`src/rtl/cp0_param.sv`:
```
// Coprocessor-0 subset for a single-issue MIPS core: Count/Compare timer, SR, Cause,
// EPC and PrID, with exception/interrupt request generation at the commit point.
module cp0_param #(
    parameter int          NUM_HWINT  = 6,
    parameter logic [31:0] TEXT_START = 32'h0000_3000,
    parameter logic [31:0] PRID       = 32'hbaad_face
) (
    input  logic                 clk,
    input  logic                 reset,
    input  logic [31:0]          pc,
    input  logic                 bd_in,
    input  logic [4:0]           rd,
    input  logic [31:0]          wdata,
    input  logic                 mtc0_en,
    input  logic                 eret_en,
    input  logic [NUM_HWINT-1:0] hwint,
    input  logic [4:0]           exc_code,
    output logic                 req,
    output logic [31:0]          epc,
    output logic [31:0]          rdata
);

    localparam logic [4:0] REG_COUNT   = 5'd9;
    localparam logic [4:0] REG_COMPARE = 5'd11;
    localparam logic [4:0] REG_SR      = 5'd12;
    localparam logic [4:0] REG_CAUSE   = 5'd13;
    localparam logic [4:0] REG_EPC     = 5'd14;
    localparam logic [4:0] REG_PRID    = 5'd15;

    // Bit 15 of IM/IP is always implemented because the timer shares it.
    function automatic logic [5:0] impl_mask(input int n);
        logic [5:0] m;
        for (int i = 0; i < 6; i++) begin
            m[i] = (i < n) || (i == 5);
        end
        return m;
    endfunction

    localparam logic [5:0] IM_MASK = impl_mask(NUM_HWINT);

    logic [31:0] count;
    logic [31:0] compare;
    logic        timer_pend;
    logic [5:0]  im;
    logic        exl;
    logic        ie;
    logic [5:0]  ip;
    logic [4:0]  exc_r;
    logic        bd;
    logic [31:0] epc_r;

    logic [5:0]  hw_ext;
    logic [5:0]  ip_next;
    logic        int_pend;
    logic        req_core;
    logic        wr_en;
    logic        timer_hit;
    logic [31:0] pc_sel;
    logic [31:0] epc_target;
    logic [31:0] sr_val;
    logic [31:0] cause_val;

    for (genvar g = 0; g < 6; g++) begin : g_hw
        if (g < NUM_HWINT) begin : g_impl
            assign hw_ext[g] = hwint[g];
        end else begin : g_absent
            assign hw_ext[g] = 1'b0;
        end
    end

    assign ip_next   = {hw_ext[5] | timer_pend, hw_ext[4:0]} & IM_MASK;
    assign int_pend  = (|(ip & im)) & ie & ~exl;
    assign req_core  = (int_pend | (exc_code != 5'd0)) & ~exl;
    // State is held in reset, so only the output needs masking.
    assign req       = req_core & ~reset;
    assign wr_en     = mtc0_en & ~req_core;
    assign timer_hit = (count == compare) && (compare != 32'd0);

    assign pc_sel     = bd_in ? (pc - 32'd4) : pc;
    assign epc_target = pc_sel & 32'hFFFF_FFFC;

    assign sr_val    = {16'b0, im, 8'b0, exl, ie};
    assign cause_val = {bd, 15'b0, ip, 3'b0, exc_r, 2'b0};
    assign epc       = epc_r;

    always_comb begin
        rdata = 32'd0;
        case (rd)
            REG_COUNT:   rdata = count;
            REG_COMPARE: rdata = compare;
            REG_SR:      rdata = sr_val;
            REG_CAUSE:   rdata = cause_val;
            REG_EPC:     rdata = epc_r;
            REG_PRID:    rdata = PRID;
            default:     rdata = 32'd0;
        endcase
    end

    always_ff @(posedge clk or posedge reset) begin
        if (reset) begin
            count      <= 32'd0;
            compare    <= 32'd0;
            timer_pend <= 1'b0;
        end else begin
            if (wr_en && rd == REG_COUNT) begin
                count <= wdata;
            end else begin
                count <= count + 32'd1;
            end

            // A Compare write clears the pending tick unless it re-arms the very value Count holds.
            if (wr_en && rd == REG_COMPARE) begin
                compare    <= wdata;
                timer_pend <= timer_hit && (wdata == count);
            end else if (timer_hit) begin
                timer_pend <= 1'b1;
            end
        end
    end

    always_ff @(posedge clk or posedge reset) begin
        if (reset) begin
            im    <= IM_MASK;
            exl   <= 1'b0;
            ie    <= 1'b1;
            ip    <= 6'd0;
            exc_r <= 5'd0;
            bd    <= 1'b0;
            epc_r <= TEXT_START;
        end else begin
            ip <= ip_next;
            if (req_core) begin
                exl   <= 1'b1;
                bd    <= bd_in;
                epc_r <= epc_target;
                exc_r <= int_pend ? 5'd0 : exc_code;
            end else begin
                if (wr_en && rd == REG_SR) begin
                    im  <= wdata[15:10] & IM_MASK;
                    exl <= wdata[1];
                    ie  <= wdata[0];
                end else if (eret_en && exl) begin
                    exl <= 1'b0;
                end
                if (wr_en && rd == REG_EPC) begin
                    epc_r <= wdata & 32'hFFFF_FFFC;
                end
            end
        end
    end

endmodule

```
`config.mk`:
```
export PLATFORM = ihp-sg13g2
export DESIGN_NAME = cp0_param
export DESIGN_NICKNAME = d
export VERILOG_FILES = /design/src/rtl/cp0_param.sv
export SDC_FILE = /design/constraint.sdc
export NUM_CORES = 1
export LEC_CHECK = 0
export BUFFER_PORTS_ARGS = -buffer_cell sg13g2_buf_2
export CORE_MARGIN = 17
export CORE_UTILIZATION = 55
export DETAILED_ROUTE_END_ITERATION = 16
export PLACE_DENSITY = 0.86
export SYNTH_ARGS = -nofsm -noshare
export SYNTH_HDL_FRONTEND = slang
export SYNTH_SLANG_ARGS = --single-unit
```
`constraint.sdc`:
```
create_clock -name clk -period 3.06 [get_ports clk]
set_input_delay 0.459 -clock clk [delete_from_list [all_inputs] [get_ports clk]]
set_output_delay 0.459 -clock clk [all_outputs]
set_load 0.1 [all_outputs]
```
---- Word level (Yosys, flattened, before mapping) ----
Index checks and enable logic that the tools add are counted.
storage, ports and cells
  memory bits (writable) .................. 0
  bits in latches ......................... 0
  logic and storage cells ................. 56
  flip-flop bits (word level) ............. 117
  input port bits ......................... 85
  bits in read-only memories .............. 0
  output and inout port bits .............. 65
  memories kept ........................... 0
operators by class
  add/sub/neg operators ................... 2
  $lt $le $gt $ge ......................... 0
  bitwise gates (word level) .............. 11
  reduce and logical (&&, ||, !) cells .... 14
  $mul .................................... 0
  multiplexer cells ....................... 11
  divide/modulo/power cells ............... 0
  equality and inequality tests ........... 8
  shift-type cells ........................ 0
operators with widths
  kind                                                count
  one-hot mux 32 bit (6 select lines)                 1
  2-to-1 mux 32 bit                                   4
  == test 32 bit                                      2
  adder 32 x 1 -> 32 bit, second input constant       1
  nonzero test 32 bit                                 1
  subtractor 32 x 3 -> 32 bit, second input constant  1
  == test 5 x 4 -> 1 bit, second input constant       6
  logical AND 1 bit                                   7
  bitwise AND 6 bit                                   1
  OR reduction 6 bit                                  1
  bitwise AND 1 bit                                   5
  2-to-1 mux 1 bit                                    5
  2-to-1 mux 5 bit                                    1
  nonzero test 5 bit                                  1
  nonzero test 2 bit                                  2
  NOT 1 bit                                           3
  nonzero test 3 bit                                  1
  bitwise OR 1 bit                                    2
  AND reduction 2 bit                                 1

---- Depth between registers and ports, before layout ----
Gate-level depths: netlist (run 1).
  depth in word-level cells ............... 11
  gate-level depth with buffers ........... 9
  gate-level depth less buffers ........... 6

---- Worst setup path before layout (run 1) ----
OpenSTA, ideal clock, no wires.
  path type ............................... input to output
  start point ............................. in rd[0]
  end point ............................... out rdata[11]
  stages on the path ...................... 5
  arrival time ............................ 1.740 ns
  data required time ...................... 2.601 ns
  slack ................................... 0.861 ns
  buffers on the path ..................... 3
  cells stage by stage .................... buf_1 > nand4_1 > buf_1 > buf_1 > o21ai_1
between the ends
  word-level cells in the longest chain between the ends .. 2
  elaborated cells on any way between the ends .. 7
  classes of those cells .................. eq/ne: 6; mux: 1
ends and longest elaborated chain
  element                                  RTL line  text
  start, declared                          12        input logic [4:0] rd,
  == test 5 x 4 -> 1 bit                   88        case (rd)
  one-hot mux 32 bit (6 select lines) (*)  88
  end, declared                            20        output logic [31:0] rdata
Every way passes the cells marked *; elsewhere a longest branch is shown, timed or not.

---- Worst setup path after layout (run 1) ----
  start point ............................. in rd[1]
  end point ............................... out rdata[21]
The elaborated chain is that of the path after synthesis.

==> flow_summary.yaml, run 1 <==
sta:
  fin_setup_tns_ns: 0
  layout_min_cycle_time_ns: 2.441
  whs_ns: 0.1787
  finalCritPeriodShare: 0.7978
  hold_viol: 0
  worst_slew_pin_slew_ns: 0.5400
  rsz0062_at_grt: "no"
  layout_setup_ws_ns: 0.6189
  finClkSkew_ns: 0.007312
  drv_slew: 0
  drv_fanout: 1
  slew_headroom: 0.7846
  clock.fmax_ghz: 0.4096
  setup_viol: 0
grt:
  metal4_usage: 0.01217
  grtUsagemetal3: 0.1835
  antenna_found_initial: 0
  grt_use_metal2: 0.2966
  grt_pass1_vias: 6870
  grt_remaining_overflow: 0
  grt_usage: 0.1198
  grt_pass1_wl_um: 49990
  grt_max_degree: 17
  grt-busiest-layer: "Metal2"
synth:
  syn-mean-instance-area_sq_um: 16.15
  ys_ff_latch: 115
  yosys.cell_types.count: 32
  yosys-top-cells-count: "dfrbpq_1, o21ai_1, nand2_1, mux2_1, xnor2_1"
  synth_warnings: 1
  ys_seq_area_frac: 0.4060
  synth_cells: 859
  synth_ff_type: "dfrbpq_1"
  synth_top_cell_by_area: "dfrbpq_1"
  netlist.area_leader.share: 0.4060
  netlist_area_sq_um: 13880
  synthTopCellsByArea: "dfrbpq_1, mux2_1, xnor2_1"
  synth.most_common_cell: "dfrbpq_1"
placed_design:
  gp_congestion: 0.5681
  port_buffers: 145
  dp_slack_ns: 0.6699
  dp_hpwl_um: 25810
  dp_cells: 989
clock_tree:
  cts_buffers: 49
  clockRootBuffer: "buf_8"
  cts_hold_buf: 0
  clk_pin_slew_ns: 0.02
  clock_latency_ns: 0.37
  cts_setup_buffers: 0
  ctsResizeCount: 0
  cts_tree: "built"
  cts_max_level: 5
  cts_sinks: 115
  clock_path_buffers: 3
critical_path:
  slowest_stage: "buf_2"
  path_delay_family: "buffers and inverters"
  startpoint: "rd[1]"
  reg2reg_from: "ip[0]$_DFF_PP0_"
  crit_required_ns: 2.60
  worst-path-max-fanout: 8
  critPathBufInv: 7
  end_kind: "output port"
  worst_path_largest_cell_delay_ns: 0.24
  crit_type: "primary input to output port"
  path_cells: "buf_2 -> buf_1 -> buf_1 -> buf_1 -> buf_1 -> buf_1 -> and2_1 -> a21oi_1 -> o21ai_1 -> buf_2"
  cpMostUsedCell: "buf_1"
  cp-start-kind: "primary input"
  cp.arrival_ns: 1.98
drt:
  routedWlPerCell_um: 31.78
  vias_per_cell: 6.618
  vias: 6955
  drt-initial-drc-count: 602
  routed_wl_um: 33400
  first_pass_iters: 4
  drc: 0
  ant_nets: 0
run_status:
  status: "finished, violations left"
  violations: "fanout limit"
cells_and_area:
  finalNonFillerCells: 1051
  syn2layout_area_growth_pct: 17.19
  fin_nets: 1125
  fill_cells: 1139
  final_layout_size_suffix_gt1_frac: 0.1960
  n_antenna_cell: 0
floorplanning:
  die_area_sq_um: 37190
  core_region_area_sq_um: 24550
  initial_utilization: 0.5653
  io-pin-count: 150
  die_h_um: 192.8
  taps: 0
  die_x_um: 192.8
  fp-row-count: 41
hold_path:
  hp-class: "primary input to flip-flop"
  min_from: "hwint[4]"
pwr:
  vdd_ir_drop_max_mv: 9.534
  powerDensity_nw_per_um2: 481.0
  leakagePower_nw: 646.7
run:
  max-cap-violations: 0
-- kinds of logic after synthesis --
family | count (synthesis) | share of synthesized area
simple gates | 273 | 0.1776
compound gates | 174 | 0.1166
xor+xnor | 121 | 0.1266
flops | 115 | 0.4060
buf+inv | 105 | 0.08120
mux | 70 | 0.09153
other cells | 1 | 0.0005230
-- per-stage QoR --
| step | area [sq um] | total power [mW] | utilization |
|---|---|---|---|
| after floorplan | 13880 | 5.173 | - |
| after global placement | 14690 | 5.522 | 0.5983 |
| after detailed placement | 14690 | 5.582 | 0.5983 |
| after CTS | 16260 | 7.792 | 0.6625 |
| after global routing | 16260 | 8.102 | 0.6625 |
| final | 16260 | 7.822 | 0.6625 |
-- metal layers --
metal   wire length, um  part of all wire
Metal4             2784             0.083
Metal3            14220              0.43
Metal5              104            0.0031
Metal2            16290              0.49
-- power breakdown --
part | total [mW] | internal [mW] | switching (mW)
clock | 2.19 | 1.56 | 0.628
combinational | 2.30 | 0.782 | 1.51
sequential | 3.34 | 2.83 | 0.510
total | 7.82 | 5.17 | 2.65
-- worst paths after layout --
check	endpoint	slack, ns	cells past startpoint
max in group asynchronous	im[4]$_DFFE_PP1P_	1.87	5
worst max-delay path	rdata[21]	0.62	10
worst min-delay path	ip[4]$_DFF_PP0_	0.18	1
worst max register to register	compare[13]$_DFFE_PP0P_	0.94	8
worst min register to register	im[3]$_DFFE_PP1P_	0.30	2
min in group asynchronous	epc[17]$_DFFE_PP0P_	0.38	2
-- final cells by class --
cell class / count / area (sq um) / area share
Multi-Input combinational cell: 638 / 7109 / 0.4371
Sequential cell: 115 / 5634 / 0.3464
Timing Repair Buffer: 216 / 1833 / 0.1127
Clock buffer: 49 / 1504 / 0.09249
Clock inverter: 13 / 70.76 / 0.004351
Inverter: 18 / 97.98 / 0.006025
Tie cell: 2 / 14.52 / 0.0008926
-- layout by cell type, fill, tap and decap left out, drive strengths merged, types with 29 or more instances in the layout --
cell,synthesis,layout
buf,87,265
dfrbpq,115,115
o21ai,102,102
nand2,84,84
mux2,70,70
xnor2,67,67
a21oi,55,55
xor2,54,54
nor2,46,46
inv,18,31
and2,30,30
nor4,29,29
-- registers in the layout (all words and copies together), names as in the netlist --
register and count:
compare 32, count 32, epc 30, im 6, ip 6, exc_r 5
bd 1, exl 1, ie 1, timer_pend 1
No activity file was read; power rests on OpenSTA's default activity.
==> run 2, diff against run 1 <==
Clock period 3.06 ns to 2.4 ns, I/O delays scaled along.
==> run 2 against run 1 <==
Routed wire length up 4.5%. Design area up 1.3%. Critical endpoint is now rdata[31]. Clock-buffer cell count unchanged. Hold slack got worse by 0.094 ns. Clock power up 28%. Total power up 29%. Sequential cell count stayed put. The run still ends with fanout limit unresolved. First-iteration DRC count up 1.5%. Highest routed layer unchanged. Die area stayed put. Via count increased by 3.3%. Core utilization rose by 0.89 points. Sequential power grew 27%.
==> flow_summary.yaml, run 2 (synthesis results as in run 1) <==
placed_design:
  gp_congestion: 0.5740
  port_buffers: 145
  dp_slack_ns: 0.4374
  dp_hpwl_um: 26040
clock_tree:
  cts_sinks: 115
  cts_tree: "built"
  clk_pin_slew_ns: 0.02
  clockRootBuffer: "buf_8"
  ctsResizeCount: 0
  cts_buffers: 49
  clock_latency_ns: 0.38
  cts_setup_buffers: 0
  clock_path_buffers: 3
  cts_max_level: 5
  cts_hold_buf: 0
critical_path:
  reg2reg_slack_ns: 0.47
  reg2reg_from: "ip[5]$_DFF_PP0_"
  crit_path_end: "rdata[31]"
  end_kind: "output port"
  cp.arrival_ns: 1.64
  crit_type: "primary input to output port"
  cp-start-kind: "primary input"
  r2r_end: "compare[21]$_DFFE_PP0P_"
  crit_required_ns: 2.04
  startpoint: "rd[4]"
  worst-path-max-fanout: 7
  reg2reg_depth: 8
floorplanning:
  taps: 0
  core_region_area_sq_um: 24550
  die_area_sq_um: 37190
  initial_utilization: 0.5653
  die_x_um: 192.8
  io-pin-count: 150
  fp-row-count: 41
  die_h_um: 192.8
cells_and_area:
  final_util: 0.6714
  fin_nets: 1138
  n_antenna_cell: 0
  syn2layout_area_growth_pct: 18.78
  final_layout_size_suffix_gt1_frac: 0.1992
  fill_cells: 1078
  final_cell_mix: "buf_2, dfrbpq_1, o21ai_1, nand2_1, buf_1"
  final_common_cell: "buf_2"
grt:
  grt_max_degree: 17
  grt_pass1_vias: 6968
  grt_usage: 0.1246
  grt_pass1_wl_um: 51980
  antenna_found_initial: 0
  grt_remaining_overflow: 0
drt:
  routed_wl_um: 34910
  routedWlPerCell_um: 32.81
  drt-initial-drc-count: 611
  vias: 7182
  ant_nets: 0
  vias_per_cell: 6.750
  first_pass_iters: 5
  drc: 0
pwr:
  p_total_mw: 10.06
  leakagePower_nw: 646.2
  powerDensity_nw_per_um2: 610.2
  vdd_ir_drop_max_mv: 11.76
sta:
  clock.fmax_ghz: 0.4997
  finalCritPeriodShare: 0.8338
  layout_min_cycle_time_ns: 2.001
  finClkSkew_ns: 0.01913
  worst_slew_pin_slew_ns: 0.4626
  fin_setup_tns_ns: 0
  hold_viol: 0
  drv_slew: 0
  layout_setup_ws_ns: 0.3990
  rsz0062_at_grt: "no"
  slew_headroom: 0.8155
  drv_fanout: 1
  setup_viol: 0
run:
  max-cap-violations: 0
hold_path:
  hp-class: "primary input to flip-flop"
run_status:
  violations: "fanout limit"
  status: "finished, violations left"
[run 2: how the worst min path moves through the flow]
stage / end / depth (start not counted) / start / slack, ns
after floorplan: ie$_DFFE_PP1P_ / 2 / ie$_DFFE_PP1P_ / 0.27
after global placement: im[4]$_DFFE_PP1P_ / 2 / im[4]$_DFFE_PP1P_ / 0.29
after detailed placement: im[1]$_DFFE_PP1P_ / 2 / im[1]$_DFFE_PP1P_ / 0.29
after CTS: ip[2]$_DFF_PP0_ / 1 / hwint[2] / 0.07
after global routing: ip[1]$_DFF_PP0_ / 1 / hwint[1] / 0.07
final: ip[3]$_DFF_PP0_ / 1 / hwint[3] / 0.08
[run 2: metrics by stage]
| stage | instances | instance area (sq um) | hold slack [ns] |
|---|---|---|---|
| after detailed placement | 1002 | 14910 | 0.2908 |
| after global routing | 1064 | 16480 | 0.06982 |
| after global placement | 1002 | 14910 | 0.2850 |
| after floorplan | 860 | 13890 | 0.2720 |
| after CTS | 1064 | 16480 | 0.07217 |
| final | 1064 | 16480 | 0.08494 |
[run 2: power by group]
part	total, mW	switching (mW)	internal (mW)
Sequential	4.25	0.646	3.60
Combinational	3.01	1.99	1.02
Clock	2.80	0.811	1.99
Total	10.1	3.44	6.61
[run 2: routing by layer]
metal   GRT usage  routed length, um
Metal2     0.3121              16870
Metal3     0.1882              14750
Metal4    0.01240               3199
Metal5          0                 94
[run 2: critical path, cell delays in order]
cell	delay [ns]
buf_2	0.06
nand3b_1	0.20
nor2_1	0.30
buf_1	0.23
a21oi_1	0.09
o21ai_1	0.24
buf_16	0.16
[run 2: final cells by class]
| class | count | area (sq um) | share of cell area |
|---|---|---|---|
| clock buffer | 49 | 1504 | 0.09126 |
| clock inverter | 13 | 70.76 | 0.004293 |
| inverter | 18 | 99.79 | 0.006055 |
| multi-input combinational | 638 | 7109 | 0.4313 |
| sequential | 115 | 5634 | 0.3418 |
| tie | 2 | 14.52 | 0.0008807 |
| timing repair buffer | 229 | 2050 | 0.1244 |
==> run 3, diff against run 2 <==
Settings changed: CORE_UTILIZATION 55 to 52.
Clock period 2.4 ns to 1.8 ns, I/O delays scaled along.
==> run 3 against run 2 <==
Sequential power increased by 34%. Register-to-register slack lost 0.39 ns. Hold slack improved by 0.027 ns. Critical endpoint unchanged. Design area rose by 8.1%. Clock skew down 0.010 ns. Clock power is 35% higher. First-iteration DRC count grew 52%. The flow still finishes with violations (fanout limit). Cell count is 1.6% higher.
==> flow_summary.yaml, run 3 (synthesis results as in run 1) <==
placed_design:
  dp_slack_ns: 0.06103
  port_buffers: 145
  dp_hpwl_um: 28020
  gp_congestion: 0.5805
  place_area_sq_um: 16120
floorplanning:
  taps: 0
  die_x_um: 197.4
  fp-row-count: 42
  initial_utilization: 0.5372
  die_h_um: 197.4
  io-pin-count: 150
  die_area_sq_um: 38950
  core_region_area_sq_um: 25830
drt:
  vias: 7927
  first_pass_iters: 5
  ant_nets: 0
  drt-initial-drc-count: 930
  routed_wl_um: 41160
  drc: 0
  routedWlPerCell_um: 38.08
  vias_per_cell: 7.333
clock_tree:
  clock_latency_ns: 0.37
  cts_sinks: 115
  cts_max_level: 5
  cts_buffers: 49
  clk_pin_slew_ns: 0.03
  clockRootBuffer: "buf_8"
  clock_path_buffers: 3
  cts_tree: "built"
critical_path:
  reg2reg_slack_ns: 0.08
  cpMostUsedCell: "buf_2"
  reg2reg_from: "im[5]$_DFFE_PP1P_"
  crit_required_ns: 1.53
  end_kind: "output port"
  crit_type: "primary input to output port"
  cp.arrival_ns: 1.51
  worst-path-max-fanout: 7
  cp-start-kind: "primary input"
  r2r_end: "compare[2]$_DFFE_PP0P_"
  path_cells: "buf_2 -> nand3b_1 -> nor2_2 -> buf_2 -> a21oi_1 -> o21ai_1 -> buf_16"
  reg2reg_depth: 8
  slowest_stage: "o21ai_1"
  worst_path_largest_cell_delay_ns: 0.28
grt:
  grt_max_degree: 17
  grt_pass1_vias: 7526
  antenna_found_initial: 0
  grt_remaining_overflow: 0
  grt_usage: 0.1383
  grt_pass1_wl_um: 59960
sta:
  drv_fanout: 1
  finClkSkew_ns: 0.008821
  layout_min_cycle_time_ns: 1.779
  finalCritPeriodShare: 0.9882
  clock.fmax_ghz: 0.5622
  slew_headroom: 0.8529
  hold_viol: 0
  worst_slew_pin_slew_ns: 0.3688
  layout_setup_ws_ns: 0.02123
  drv_slew: 0
  setup_viol: 0
run:
  max-cap-violations: 0
cells_and_area:
  final_common_cell: "buf_2"
  final_util: 0.6897
  n_antenna_cell: 0
  syn2layout_area_growth_pct: 28.40
  fin_nets: 1155
  fill_cells: 1042
  final_cell_mix: "buf_2, dfrbpq_1, o21ai_1, nand2_1, buf_1"
  fin_area_sq_um: 17820
  final_layout_size_suffix_gt1_frac: 0.2155
hold_path:
  worstHoldEndpoint: "ie$_DFFE_PP1P_"
  hp-class: "primary input to flip-flop"
  min_from: "wdata[0]"
  hold_path_depth: 2
pwr:
  leakagePower_nw: 695.8
  p_total_mw: 13.79
  powerDensity_nw_per_um2: 773.8
  vdd_ir_drop_max_mv: 14.78
run_status:
  status: "finished, violations left"
  violations: "fanout limit"
-- run 3: critical path, delay by kind of cell --
kind,cells,cell delay [ns]
buffers and inverters,3,0.42
AND/OR/NAND/NOR,2,0.42
AO/OA/AOI/OAI,2,0.40
-- run 3: area by class of cell --
| cell class | instances | area, sq um | area share |
|---|---|---|---|
| repair buffers | 246 | 3364 | 0.1888 |
| multi-input cells | 638 | 7131 | 0.4002 |
| flip-flops and latches | 115 | 5634 | 0.3162 |
| inverters | 18 | 99.79 | 0.005601 |
| clock inverters | 13 | 70.76 | 0.003971 |
| clock buffers | 49 | 1504 | 0.08442 |
| tie cells | 2 | 14.52 | 0.0008147 |
-- run 3: power by group --
group          internal (mW)  switching [mW]
clock network           2.65            1.13
registers               4.81           0.895
logic                   1.50            2.81
-- run 3: metrics by stage --
stage               setup TNS [ns]  hold WS (ns)  instances
finish                           0        0.1123       1081
global route              -0.01028       0.09507       1081
detailed placement               0        0.2874       1012
global placement                 0        0.2832       1012
floorplan                  -0.1471        0.2720        860
CTS                              0       0.09760       1079
-- run 3: layer usage --
layer / up-vias / wire length (um) / global-route usage
Metal1: 3441 / - / -
Metal3: 775 / 16430 / 0.1965
Metal4: 48 / 5801 / 0.02809
Metal2: 3663 / 18640 / 0.3490
Metal5: - / 289 / 0
-- run 3: how the worst max path moves through the flow --
| stage | startpoint | slack (ns) | to |
|---|---|---|---|
| finish | rd[3] | 0.02 | rdata[31] |
| global route | rd[3] | -0.01 | rdata[31] |
| CTS | im[5]$_DFFE_PP1P_ | 0.07 | req |
| detailed placement | pc[5] | 0.06 | epc[30]$_DFFE_PP0P_ |
| global placement | exc_code[3] | 0.16 | compare[0]$_DFFE_PP0P_ |
| floorplan | rd[0] | -0.01 | rdata[11] |
-- run 3: what timing repair did --
action	4_1_cts	5_1_grt
pin swaps	0	1
setup endpoints to repair	1	3
setup buffers	0	2
endpoints found under the hold margin	5	0
resized for setup	1	5
hold buffers	5	0
